## src/rtl/rabbit_spawner.sv

```systemverilog
// rtl/rabbit_spawner.sv - LFSR-driven rabbit placement FSM for the snake game
//
// Places a single rabbit on an 8-LED strip, away from the snake head and
// never twice in a row at the same position. After the score stage reports
// an eat, no rabbit is shown for COOLDOWN cycles. If LIFETIME is nonzero,
// an uneaten rabbit moves to a new position after LIFETIME cycles.
//
// Ports:
//   clk        - sole clock, rising edge
//   rst_n      - asynchronous active-low reset
//   enable     - game running; low forces IDLE on the next edge
//   snake_led  - one-hot snake head position (0 = none)
//   eaten      - asynchronous level from the score stage
//   rabbit_led - registered one-hot rabbit position (0 = no rabbit)
//   spawned    - one-cycle pulse while a newly placed rabbit first shows
//   busy       - high while picking a position or cooling down
module rabbit_spawner #(
  parameter logic [7:0]  SEED     = 8'hA5,
  parameter int unsigned COOLDOWN = 16,
  parameter int unsigned LIFETIME = 0
) (
  input  logic       clk,
  input  logic       rst_n,
  input  logic       enable,
  input  logic [7:0] snake_led,
  input  logic       eaten,
  output logic [7:0] rabbit_led,
  output logic       spawned,
  output logic       busy
);

  typedef enum logic [1:0] {S_IDLE, S_PICK, S_SHOW, S_COOL} state_t;

  localparam logic [15:0] LIFE_INIT = 16'(LIFETIME);
  localparam logic [7:0]  COOL_INIT = 8'(COOLDOWN - 1);

  state_t      r_state, w_state_nxt;
  logic [7:0]  r_lfsr;
  logic [7:0]  r_rabbit_led, w_rabbit_nxt;
  logic [7:0]  r_last_led, w_last_nxt;
  logic [15:0] r_life, w_life_nxt;
  logic [7:0]  r_cool, w_cool_nxt;
  logic        r_spawned, w_spawned_nxt;
  logic        r_sync1, r_sync2, r_sync3;
  logic        w_fb;
  logic        w_eat_pulse;
  logic [7:0]  w_candidate;

  // x^8 + x^6 + x^5 + x^4 + 1: maximal length, so a nonzero seed never hits 0
  assign w_fb        = r_lfsr[7] ^ r_lfsr[5] ^ r_lfsr[4] ^ r_lfsr[3];
  assign w_candidate = 8'd1 << r_lfsr[2:0];

  // sync1/sync2 resynchronise eaten; sync3 only delays for the edge detect,
  // so a held eaten level registers as a single eat
  assign w_eat_pulse = r_sync2 & ~r_sync3;

  always_ff @(posedge clk or negedge rst_n) begin
    if (!rst_n) begin
      r_state      <= S_IDLE;
      r_lfsr       <= SEED;
      r_rabbit_led <= 8'd0;
      r_last_led   <= 8'd0;
      r_life       <= 16'd0;
      r_cool       <= 8'd0;
      r_spawned    <= 1'b0;
      r_sync1      <= 1'b0;
      r_sync2      <= 1'b0;
      r_sync3      <= 1'b0;
    end else begin
      r_state      <= w_state_nxt;
      r_lfsr       <= {r_lfsr[6:0], w_fb};
      r_rabbit_led <= w_rabbit_nxt;
      r_last_led   <= w_last_nxt;
      r_life       <= w_life_nxt;
      r_cool       <= w_cool_nxt;
      r_spawned    <= w_spawned_nxt;
      r_sync1      <= eaten;
      r_sync2      <= r_sync1;
      r_sync3      <= r_sync2;
    end
  end

  always_comb begin
    w_state_nxt   = r_state;
    w_rabbit_nxt  = r_rabbit_led;
    w_last_nxt    = r_last_led;
    w_life_nxt    = r_life;
    w_cool_nxt    = r_cool;
    w_spawned_nxt = 1'b0;

    if (!enable) begin
      // last_led is deliberately kept so re-enable cannot respawn in place
      w_state_nxt  = S_IDLE;
      w_rabbit_nxt = 8'd0;
    end else begin
      unique case (r_state)
        S_IDLE: w_state_nxt = S_PICK;
        S_PICK: begin
          if ((w_candidate != snake_led) && (w_candidate != r_last_led)) begin
            w_rabbit_nxt  = w_candidate;
            w_last_nxt    = w_candidate;
            w_spawned_nxt = 1'b1;
            w_life_nxt    = LIFE_INIT;
            w_state_nxt   = S_SHOW;
          end
        end
        S_SHOW: begin
          // an eat wins over a simultaneous lifetime expiry
          if (w_eat_pulse) begin
            w_rabbit_nxt = 8'd0;
            w_cool_nxt   = COOL_INIT;
            w_state_nxt  = S_COOL;
          end else if (LIFETIME != 0) begin
            w_life_nxt = r_life - 16'd1;
            if (r_life == 16'd1) begin
              w_rabbit_nxt = 8'd0;
              w_state_nxt  = S_PICK;
            end
          end
        end
        S_COOL: begin
          // counter runs COOLDOWN-1 .. 0, giving COOLDOWN cycles in COOL
          if (r_cool == 8'd0) begin
            w_state_nxt = S_PICK;
          end else begin
            w_cool_nxt = r_cool - 8'd1;
          end
        end
        default: w_state_nxt = S_IDLE;
      endcase
    end
  end

  assign rabbit_led = r_rabbit_led;
  assign spawned    = r_spawned;
  assign busy       = (r_state == S_PICK) || (r_state == S_COOL);

endmodule

```

## config.mk

```make
export PLATFORM = asap7
export DESIGN_NAME = rabbit_spawner
export DESIGN_NICKNAME = d
export VERILOG_FILES = /design/src/rtl/rabbit_spawner.sv
export SDC_FILE = /design/constraint.sdc
export NUM_CORES = 1
export LEC_CHECK = 0
export BUFFER_PORTS_ARGS = -buffer_cell BUFx2_ASAP7_75t_R
export CAP_MARGIN = 20
export CORE_ASPECT_RATIO = 1.4
export CORE_MARGIN = 1.5
export CORE_UTILIZATION = 25
export CORNER = BC
export CTS_CLUSTER_SIZE = 16
export DETAILED_ROUTE_END_ITERATION = 8
export PLACE_DENSITY = 0.54
export RECOVER_POWER = 25
export SYNTH_ARGS = -nofsm -noshare
export SYNTH_HDL_FRONTEND = slang
export SYNTH_SLANG_ARGS = --single-unit
```

## constraint.sdc

```tcl
# times in ps, capacitances in fF
create_clock -name clk -period 280 [get_ports clk]
set_input_delay 28 -clock clk [delete_from_list [all_inputs] [get_ports clk]]
set_output_delay 28 -clock clk [all_outputs]
set_load 10 [all_outputs]
```

[Word level (Yosys, flattened, before mapping)]
Index checks and enable logic that the tools add are counted.
Word-level totals
  word-level logic and storage cells: 51
  output and inout port bits: 10
  register bits after elaboration: 38
  input bits: 12
Cells by class
  equality and inequality tests: 11
  reductions and logical operators: 9
  add/sub/neg operators: 1
  shift-type cells: 1
  multiplexer cells: 15
  bitwise gates (word level): 5
Operator list (count)
  8-bit 2-to-1 mux: 5
  8-bit one-hot mux with 2 select lines: 2
  8-bit != test: 2
  3-bit != test (second input constant): 3
  3-bit AND reduction: 3
  8-bit zero test: 1
  2-bit 2-to-1 mux: 4
  2-bit one-hot mux with 4 select lines: 1
  1-bit by 3-bit left shift with 8-bit output (first input constant): 1
  8-bit by 1-bit subtractor with 8-bit output (second input constant): 1
  2-bit == test (second input constant): 2
  2-bit != test (second input constant): 2
  4-bit AND reduction: 1
  1-bit 2-to-1 mux: 3
  3-bit by 1-bit != test with 1-bit output (second input constant): 1
  1-bit XOR: 3
  2-bit by 1-bit == test with 1-bit output (second input constant): 1
  2-bit zero test: 1
  2-bit nonzero test: 1
  1-bit bitwise AND: 1
  1-bit logical AND: 1
  1-bit logical OR: 1
  1-bit inverter: 1

[Depth between registers and ports, before layout]
Gate-level depths: netlist of the first run.
  depth after elaboration: 6
  gate-level depth with buffers: 10
  mapped depth without buffers: 8

[Least setup slack after synthesis of the first run]
OpenSTA, ideal clock, no wires.
  path kind: register to register
  start: reg r_lfsr[2]
  end: reg r_last_led[5]
  buffers on the path: 1
  setup time: 15.3 ps
  required time: 264.7 ps
  period minus slack after synthesis: 239.7 ps
  cell stages (with the launch flop): 9
  arrival time: 224.4 ps
  slack: 40.3 ps
  path through: DFFASRHQNx1 > NOR2x1 > OA21x2 > OA31x2 > OA222x2 > AO221x1 > BUFx6f > OR4x1 > OAI21x1
Between the ends
  cells in the longest elaborated chain, start to end: 4
  elaborated cells between the ends (all ways): 5
  those cells by class: eq/ne: 2; shift: 1; reduce/logical: 2
RTL lines
  start: declaration: line 38  | logic [7:0] r_lfsr;
  start signal: assignment: line 71  | r_lfsr <= {r_lfsr[6:0], w_fb};
  1-bit by 3-bit left shift with 8-bit output (*): line 51  | assign w_candidate = 8'd1 << r_lfsr[2:0];
  8-bit != test: line 99  | if ((w_candidate != snake_led) && (w_candidate != r_last_led)) begin
  1-bit logical AND: line 99
  3-bit AND reduction (no source line)
  end signal: assignment: line 73  | r_last_led <= w_last_nxt;
  end: declaration: line 40  | logic [7:0] r_last_led, w_last_nxt;
Mark *: on every way between the ends. The rest lies on a longest branch, timed or not.
A chain may end at the register's enable or synchronous reset.

[Final worst setup path of the first run]
  start: reg r_lfsr[1]
  end: reg r_last_led[0]
The elaborated chain is that of the path after synthesis.

==> results of run 1 <==
[layout by cell type (no fill, tap or decap), drive strengths merged]
master,synthesis,routed
AND2,5,5
AND3,16,16
AND4,9,9
AND5,1,1
AO21,12,12
AO221,1,1
AOI21,3,3
AOI211,1,1
AOI22,2,2
BUF,8,35
DFFASRHQN,38,38
INV,45,46
NAND2,9,9
NOR2,4,4
OA21,13,13
OA211,5,5
OA222,1,1
OA31,1,1
OAI21,17,17
OAI22,2,2
OR2,1,1
OR3,10,10
OR4,2,2
OR5,1,1
TIEHI,1,38
XNOR2,2,2
XOR2,2,2
[layout make-up]
type | count | share of cell area, %
timing repair buffer | 28 | 5.95
tie | 38 | 4.55
clock buffer | 7 | 1.80
clock inverter | 1 | 0.200
tap | 94 | 7.51
multi-input combinational | 120 | 34.6
inverter | 45 | 5.91
sequential | 38 | 39.5
[where the power goes]
group	switching [mW]	total [mW]	internal (mW)
Combinational	0.117	0.191	0.0740
Sequential	0.0326	0.210	0.178
Clock	0.0658	0.120	0.0538
[kinds of logic after synthesis]
logic type             Yosys count
other                            1
AO/OA/AOI/OAI                   58
AND/OR/NAND/NOR                 58
XOR/XNOR                         4
flip-flops                      38
buffers and inverters           53
[Yosys cell counts]
master,instances
NOR2x1,4
INVx8,1
DFFASRHQNx1,38
OA31x2,1
BUFx4f,1
INVx2,1
AO221x1,1
AOI22x1,2
OR5x1,1
AOI21x1,3
AND5x1,1
BUFx6f,2
INVx1,41
AO21x2,4
INVx4,1
OA21x2,13
AND3x1,16
OA211x2,5
OAI21x1,17
INVx3,1
OR3x1,10
BUFx2,2
NAND2x1,8
BUFx3,3
OAI22x1,2
AND2x2,5
XNOR2x2,2
AO21x1,8
OR4x1,2
NAND2x2,1
TIEHIx1,1
AOI211x1,1
AND4x1,9
OA222x2,1
XOR2x2,2
OR2x2,1
[per-layer routing]
layer	GRT usage, %	share of wire [%]
M2	6.99	33
M6	0	0
M3	8.36	56
M4	1.28	7.3
M7	0	0
M5	1.01	3.3
[tightest hold or removal path, cell delays in order]
cell and delay, ps:
BUFx2 16, OAI21x1 8, AOI21x1 6
[flip-flops by register name, indices dropped and copies added, names as in the netlist]
register / cells
r_cool: 8
r_last_led: 8
r_lfsr: 8
rabbit_led: 8
r_state: 2
r_sync1: 1
r_sync2: 1
r_sync3: 1
spawned: 1
[repair_timing]
item | in CTS | in global routing
hold endpoints to repair | 1 | 0
hold buffers | 2 | 0
gates resized for setup | 0 | 0
[final timing paths]
check	start	to	slack [ps]	cells past startpoint
max	r_lfsr[1]$_DFF_PN0_	r_last_led[0]$_DFFE_PN0P_	19	8
min	enable	r_state[0]$_DFFE_PN0P_	5	3
max reg2reg	r_lfsr[1]$_DFF_PN0_	r_last_led[0]$_DFFE_PN0P_	19	8
min reg2reg	r_sync1$_DFF_PN0_	r_sync2$_DFF_PN0_	30	1
max in group asynchronous	rst_n	r_lfsr[5]$_DFF_PN1_	217	1
min in group asynchronous	rst_n	r_sync1$_DFF_PN0_	8	1
==> flow_metrics.env, run 1 <==
export IMPL_maxCapViolCount=0
export IMPL_slew_headroom_pct=59.8
export IMPL_antenna_cells=0
export IMPL_postSynthCellCount=212
export IMPL_dp_cells=361
export IMPL_place_area_um2=35.6
export IMPL_final_seq_area_um2=14.4
export IMPL_synthSimpleGateAreaFrac_pct=17.8
export IMPL_dpl_hpwl_um=454
export IMPL_post_route_drc_count=0
export IMPL_clk_path_buf_depth=2
export IMPL_cts_root_buf="BUFx4"
export IMPL_path_clk_slew_ps=16
export IMPL_slowest_delay_ps=64
export IMPL_fin_area_um2=36.5
export IMPL_grt_pass1_vias=1965
export IMPL_finalSetupViolations=0
export IMPL_p_leak_nw=17.1
export IMPL_synth_comb_area_leader="compound AO/OA/AOI/OAI gates"
export IMPL_yosysTopAreaCell="DFFASRHQNx1"
export IMPL_required_ps=308
export IMPL_worstPathCellList="NOR2x1 > OA21x2 > OA31x2 > OA222x2 > AO221x1 > INVx8 > AND3x1 > AO21x2"
export IMPL_post_route_util_pct=31.2
export IMPL_fillers=578
export IMPL_fin_cells=371
export IMPL_overflow=0
export IMPL_synth_xor_area_share_pct=2.13
export IMPL_first_pass_iters=2
export IMPL_synth_area_um2=30.1
export IMPL_worstSetupPathType="register to register"
export IMPL_status="finished, final reports clean"
export IMPL_critical_path_top_delay_family="compound AO/OA/AOI/OAI gates"
export IMPL_cp_start_kind="register"
export IMPL_drive_above_1_share_pct=27.1
export IMPL_hp_class="input port to register"
export IMPL_syn_area_per_cell_um2=0.142
export IMPL_area_growth_pct=21.4
export IMPL_wl_m4_um=42
export IMPL_wl_m2_um=190
export IMPL_multi_input_area_um2=12.6
export IMPL_rsz0062_at_grt="false"
export IMPL_fin_ws_ps=18.7
export IMPL_grt_max_degree=39
export IMPL_cp_num_buf_inv=1
export IMPL_synthAdderAreaFrac_pct=0
export IMPL_design_power_total_mw=0.520
export IMPL_period_needed_ps=261
export IMPL_tritoncts="built"
export IMPL_synth_distinct_cells=36
export IMPL_hold_violations=0
export IMPL_fp_coreArea_um2=117
export IMPL_arrival_ps=290
export IMPL_ys_seq_elements=38
export IMPL_ys_warn_count=1
export IMPL_routabilityCongestion=0.493
export IMPL_grt_pass1_wl_um=945
export IMPL_track_usage_pct=3.68
export IMPL_setup_tns_ps=0
export IMPL_period_share_pct=93.3
export IMPL_cpMaxStageDelayCell="DFFASRHQNx1"
export IMPL_max_freq_mhz=3830
export IMPL_clock_skew_ps=1.94
export IMPL_totalWireLength_um=577
export IMPL_initial_core_util_pct=25.7
export IMPL_drt_iter0_drc=28
export IMPL_fin_hold_ws_ps=5.15
export IMPL_wl_per_cell_um=1.56
export IMPL_postCtsSetupRepairBufs=0
export IMPL_clock_sinks=38
export IMPL_synth_compound_area_share_pct=22.1
export IMPL_detail_route_antenna_nets=0
export IMPL_dp_slack_ps=21.3
export IMPL_io_pins=22
export IMPL_cts_buffers=5
export IMPL_worstMarginPinSlew_ps=129
export IMPL_port_buffer_count=21
export IMPL_ys_top_cells_by_area="DFFASRHQNx1, OAI21x1, INVx1"
export IMPL_h_tree_depth=2
export IMPL_die_y_um=16.0
export IMPL_synth_top_area_share_pct=47.9
export IMPL_ir_drop_mv=4.78
export IMPL_vias=2044
export IMPL_critPathMaxFanout=10
export IMPL_insertion_delay_ps=42
export IMPL_end_kind="register"
export IMPL_power_density_nw_per_um2=14300
export IMPL_num_nets_final=288
export IMPL_final_max_slew_viol_count=0
export IMPL_std_cell_rows=47
export IMPL_m3_length_um=325
export IMPL_ys_seq_area_share_pct=47.9
export IMPL_fp_dieW_um=12.3
export IMPL_dieArea_um2=196
export IMPL_vias_per_cell=5.51
(Power assumes the default switching activity.)
==> inputs of run 2 (changes only) <==
CORE_MARGIN = 1.2   (was 1.5)
PLACE_DENSITY = 0.4   (was 0.54)
SKIP_LAST_GASP = 1   (was unset)
==> run 2 against run 1 <==
  * Register-to-register slack better by 3 ps
  * Fmax increased by 1.2%
  * Critical path depth unchanged
  * Cell count increased by 1.1%
  * Die area down 8.5%
  * Sequential power fell by 2%
  * Routed wire length up 8.1%
  * Total power increased by 8.6%
  * Worst setup slack better by 3.1 ps
  * Flip-flop and latch count stayed put
  * Via count is 1.9% higher
  * Count of clock-buffer cells in the layout increased by 1
  * Critical path type unchanged
  * Critical endpoint is now r_last_led[4]$_DFFE_PN0P_
  * Largest power group unchanged
==> flow_metrics.env, run 2 (synthesis gave the netlist of run 1 again) <==
export IMPL_status="finished, final reports clean"
export IMPL_maxCapViolCount=0
export IMPL_fp_coreArea_um2=116
export IMPL_port_buffer_count=21
export IMPL_tritoncts="built"
export IMPL_post_route_drc_count=0
export IMPL_setup_tns_ps=0
export IMPL_finalSetupViolations=0
export IMPL_final_common_cell="INVx1"
export IMPL_critPathMaxFanout=18
export IMPL_hold_violations=0
export IMPL_cp_start_kind="register"
export IMPL_cts_root_buf="BUFx4"
export IMPL_multi_input_area_um2=12.6
export IMPL_p_leak_nw=17.4
export IMPL_totalWireLength_um=624
export IMPL_fin_ws_ps=21.8
export IMPL_antenna_cells=0
export IMPL_p_sw_mw=0.219
export IMPL_rsz0062_at_grt="false"
export IMPL_dieArea_um2=179
export IMPL_wl_m4_um=24
export IMPL_final_cell_mix="INVx1, DFFASRHQNx1, TIEHIx1, BUFx2, OAI21x1"
export IMPL_detail_route_antenna_nets=0
export IMPL_routabilityCongestion=0.507
export IMPL_max_freq_mhz=3870
export IMPL_worstMarginPinSlew_ps=95.1
export IMPL_hp_class="input port to async pin"
export IMPL_wl_per_cell_um=1.66
export IMPL_dpl_hpwl_um=486
export IMPL_track_usage_pct=4.55
export IMPL_insertion_delay_ps=42
export IMPL_grt_max_degree=25
export IMPL_initial_core_util_pct=25.8
export IMPL_die_y_um=15.4
export IMPL_period_needed_ps=258
export IMPL_grt_pass1_vias=2018
export IMPL_fillers=595
export IMPL_m3_length_um=342
export IMPL_p_clk_share_pct=27.4
export IMPL_swShare_pct=38.7
export IMPL_num_nets_final=292
export IMPL_final_max_slew_viol_count=0
export IMPL_ir_drop_mv=3.50
export IMPL_arrival_ps=287
export IMPL_worstSetupPathType="register to register"
export IMPL_intPower_mw=0.347
export IMPL_post_route_util_pct=31.8
export IMPL_fp_dieW_um=11.7
export IMPL_drive_above_1_share_pct=28.1
export IMPL_power_density_nw_per_um2=15300
export IMPL_area_growth_pct=23.2
export IMPL_clock_skew_ps=2.77
export IMPL_end_kind="register"
export IMPL_drt_iter0_drc=42
export IMPL_std_cell_rows=47
export IMPL_h_tree_depth=2
export IMPL_dp_slack_ps=26.0
export IMPL_clock_sinks=38
export IMPL_wl_m2_um=238
export IMPL_cts_buffers=5
export IMPL_required_ps=309
export IMPL_period_share_pct=92.2
export IMPL_first_pass_iters=2
export IMPL_vias_per_cell=5.55
export IMPL_design_power_total_mw=0.565
export IMPL_final_seq_area_um2=14.4
export IMPL_vias=2083
export IMPL_grt_pass1_wl_um=1010
export IMPL_clk_path_buf_depth=2
export IMPL_seqPwrFrac_pct=36.5
export IMPL_overflow=0
export IMPL_fin_hold_ws_ps=4.15
export IMPL_path_clk_slew_ps=17
export IMPL_io_pins=22
export IMPL_slew_headroom_pct=70.3
export IMPL_comb_power_share_pct=36.1
run 2: what timing repair did:
item                                   CTS  global route
endpoints found under the hold margin    6             0
resized for setup                        0             0
setup buffers                            0             0
hold buffers                             3             0
run 2: path summary, 6_finish.rpt:
path	slack [ps]	startpoint	endpoint	depth (start not counted)
min	4	rst_n	r_cool[2]$_DFFE_PN0P_	2
min reg2reg	30	r_sync1$_DFF_PN0_	r_sync2$_DFF_PN0_	1
min in group clk	6	enable	r_state[0]$_DFFE_PN0P_	3
max reg2reg	22	r_lfsr[0]$_DFF_PN1_	r_last_led[4]$_DFFE_PN0P_	8
max	22	r_lfsr[0]$_DFF_PN1_	r_last_led[4]$_DFFE_PN0P_	8
max in group asynchronous	219	rst_n	rabbit_led[2]$_DFFE_PN0P_	3
run 2: final cells by class:
type	count	area share, %
Sequential cell	38	38.9
Tie cell	38	4.49
Multi-Input combinational cell	120	34.1
Clock buffer	8	2.68
Tap cell	94	7.40
Inverter	45	5.82
Timing Repair Buffer	32	6.61
run 2: through the flow:
stage | instances | instance area (um2)
finish | 375 | 37.0
global route | 375 | 37.0
CTS | 375 | 37.0
detailed placement | 364 | 35.8
global placement | 364 | 35.8
floorplan | 249 | 31.7
run 2: power by group through the flow:
stage | clock network (mW) | registers [mW] | logic [mW]
finish | 0.155 | 0.206 | 0.204
global route | 0.165 | 0.208 | 0.214
CTS | 0.160 | 0.206 | 0.206
detailed placement | 0 | 0.210 | 0.205
global placement | 0 | 0.211 | 0.206
floorplan | 0 | 0.205 | 0.174
run 2: layer usage:
layer | global-route usage (%) | part of all wire, % | up-vias
M1 | - | - | 807
M2 | 9.16 | 38 | 1200
M3 | 9.99 | 55 | 55
M4 | 1.18 | 3.8 | 21
M5 | 1.60 | 2.9 | 0
M6 | 0 | 0 | 0
M7 | 0 | 0 | -
run 2: critical path, cell delays in order, from the launching register on:
cell and delay [ps]:
DFFASRHQNx1 51, BUFx3 29, AND3x1 18, OR3x1 18
OA211x2 28, AO221x1 44, INVx8 16, AND3x1 22
AO21x2 14
==> inputs of run 3 (changes only) <==
CORE_UTILIZATION = 59   (was 25)
PLACE_DENSITY = 0.79   (was 0.4)
SKIP_CTS_REPAIR_TIMING = 1   (was unset)
TNS_END_PERCENT = 1   (was unset)
==> run 3 against run 2 <==
  * Clock power down 13%
  * Core utilization up 42 points
  * Non-clock buffer count down 5
  * Combinational power down 4%
  * Clock skew up 1.0 ps
  * Total power down 4.9%
  * Design area down 4.2%
  * Count of clock-buffer cells in the layout down 1
  * Routed wire length down 18%
  * Global-route usage up 2.6 points
  * Highest routed layer unchanged
==> flow_metrics.env, run 3 (synthesis gave the netlist of run 1 again) <==
export IMPL_end_kind="register"
export IMPL_required_ps=307
export IMPL_worstPathCellList="NOR2x1 > OA21x2 > OA31x2 > OA222x2 > AO221x1 > INVx8 > AND3x1 > AO21x2"
export IMPL_antenna_cells=0
export IMPL_vias_per_cell=6.18
export IMPL_design_power_total_mw=0.538
export IMPL_wl_per_cell_um=1.53
export IMPL_status="finished, final reports clean"
export IMPL_arrival_ps=298
export IMPL_final_common_cell="INVx1"
export IMPL_hold_violations=0
export IMPL_grt_pass1_vias=1953
export IMPL_totalWireLength_um=514
export IMPL_num_nets_final=287
export IMPL_die_y_um=10.8
export IMPL_overflow=0
export IMPL_cp_num_buf_inv=1
export IMPL_grt_pass1_wl_um=848
export IMPL_fp_coreArea_um2=48.1
export IMPL_setup_tns_ps=0
export IMPL_slowest_delay_ps=72
export IMPL_ir_drop_mv=4.00
export IMPL_p_leak_nw=16.8
export IMPL_slew_headroom_pct=57.9
export IMPL_h_tree_depth=2
export IMPL_final_cell_mix="INVx1, DFFASRHQNx1, TIEHIx1, BUFx2, OAI21x1"
export IMPL_worstSetupPathType="register to register"
export IMPL_final_max_slew_viol_count=0
export IMPL_power_density_nw_per_um2=15100
export IMPL_drive_above_1_share_pct=26.8
export IMPL_vias=2075
export IMPL_clock_sinks=38
export IMPL_fp_dieW_um=8.43
export IMPL_cp_start_kind="register"
export IMPL_port_buffer_count=21
export IMPL_period_needed_ps=272
export IMPL_detail_route_antenna_nets=0
export IMPL_initial_core_util_pct=62.5
export IMPL_dieArea_um2=91.4
export IMPL_std_cell_rows=30
export IMPL_post_route_util_pct=73.8
export IMPL_tritoncts="built"
export IMPL_io_pins=22
export IMPL_critical_path_top_delay_family="compound AO/OA/AOI/OAI gates"
export IMPL_rsz0062_at_grt="false"
export IMPL_grt_max_degree=39
export IMPL_area_growth_pct=18.1
export IMPL_maxCapViolCount=0
export IMPL_insertion_delay_ps=39
export IMPL_critPathMaxFanout=10
export IMPL_worstMarginPinSlew_ps=135
export IMPL_drt_iter0_drc=20
export IMPL_cpMaxStageDelayCell="DFFASRHQNx1"
export IMPL_finalSetupViolations=0
export IMPL_path_clk_slew_ps=26
export IMPL_max_freq_mhz=3680
export IMPL_track_usage_pct=7.18
export IMPL_first_pass_iters=2
export IMPL_clk_path_buf_depth=2
export IMPL_clock_skew_ps=3.79
export IMPL_period_share_pct=97.0
export IMPL_dpl_hpwl_um=407
export IMPL_cts_root_buf="BUFx2"
export IMPL_post_route_drc_count=0
export IMPL_routabilityCongestion=0.482
export IMPL_cts_buffers=5
export IMPL_hp_class="input port to async pin"
[run 3: layer usage]
| layer | global-route usage [%] | up-vias | routed length (um) |
|---|---|---|---|
| M1 | - | 797 | - |
| M3 | 16.3 | 108 | 294 |
| M2 | 13.7 | 1148 | 162 |
| M5 | 2.70 | 0 | 19 |
| M4 | 1.94 | 22 | 38 |
| M7 | 0 | - | 0 |
| M6 | 0 | 0 | 0 |
[run 3: worst paths after layout]
| path | startpoint | end | slack, ps | cells past startpoint |
|---|---|---|---|---|
| worst max-delay path | r_lfsr[1]$_DFF_PN0_ | r_last_led[0]$_DFFE_PN0P_ | 8 | 8 |
| worst min register to register | r_sync2$_DFF_PN0_ | r_sync3$_DFF_PN0_ | 29 | 1 |
| worst min-delay path | rst_n | rabbit_led[3]$_DFFE_PN0P_ | 4 | 1 |
| worst max register to register | r_lfsr[1]$_DFF_PN0_ | r_last_led[0]$_DFFE_PN0P_ | 8 | 8 |
| min in group clk | enable | r_state[0]$_DFFE_PN0P_ | 5 | 3 |
| max in group asynchronous | rst_n | r_lfsr[5]$_DFF_PN1_ | 212 | 1 |
[run 3: worst register-to-register path: cells and delay by family, from the launching register on]
kind / cells / stage delay, ps
flops: 1 / 72
buf+inv: 1 / 17
compound gates: 5 / 119
simple gates: 2 / 51
[run 3: area by class of cell]
class | count | area (um2)
clock buffer | 7 | 0.773
inverter | 45 | 2.16
clock inverter | 1 | 0.0875
multi-input combinational | 120 | 12.6
timing repair buffer | 27 | 2.03
fill | 255 | 12.6
tap | 60 | 1.75
tie | 38 | 1.66
sequential | 38 | 14.4
[run 3: power by group]
group / internal (mW) / total, mW / switching (mW)
Clock: 0.0666 / 0.135 / 0.0688
Sequential: 0.177 / 0.206 / 0.0290
Combinational: 0.0765 / 0.196 / 0.120
Total: 0.320 / 0.538 / 0.218
[run 3: metrics by stage]
stage	hold WS, ps	setup slack, ps	area [um2]	cells
final	4.03	8.30	35.5	336
after global routing	4.06	3.06	35.5	336
after CTS	-15.1	10.1	35.4	334
after detailed placement	29.2	13.6	34.5	326
after global placement	29.1	18.4	34.5	326
after floorplan	2.21	40.3	31.7	249
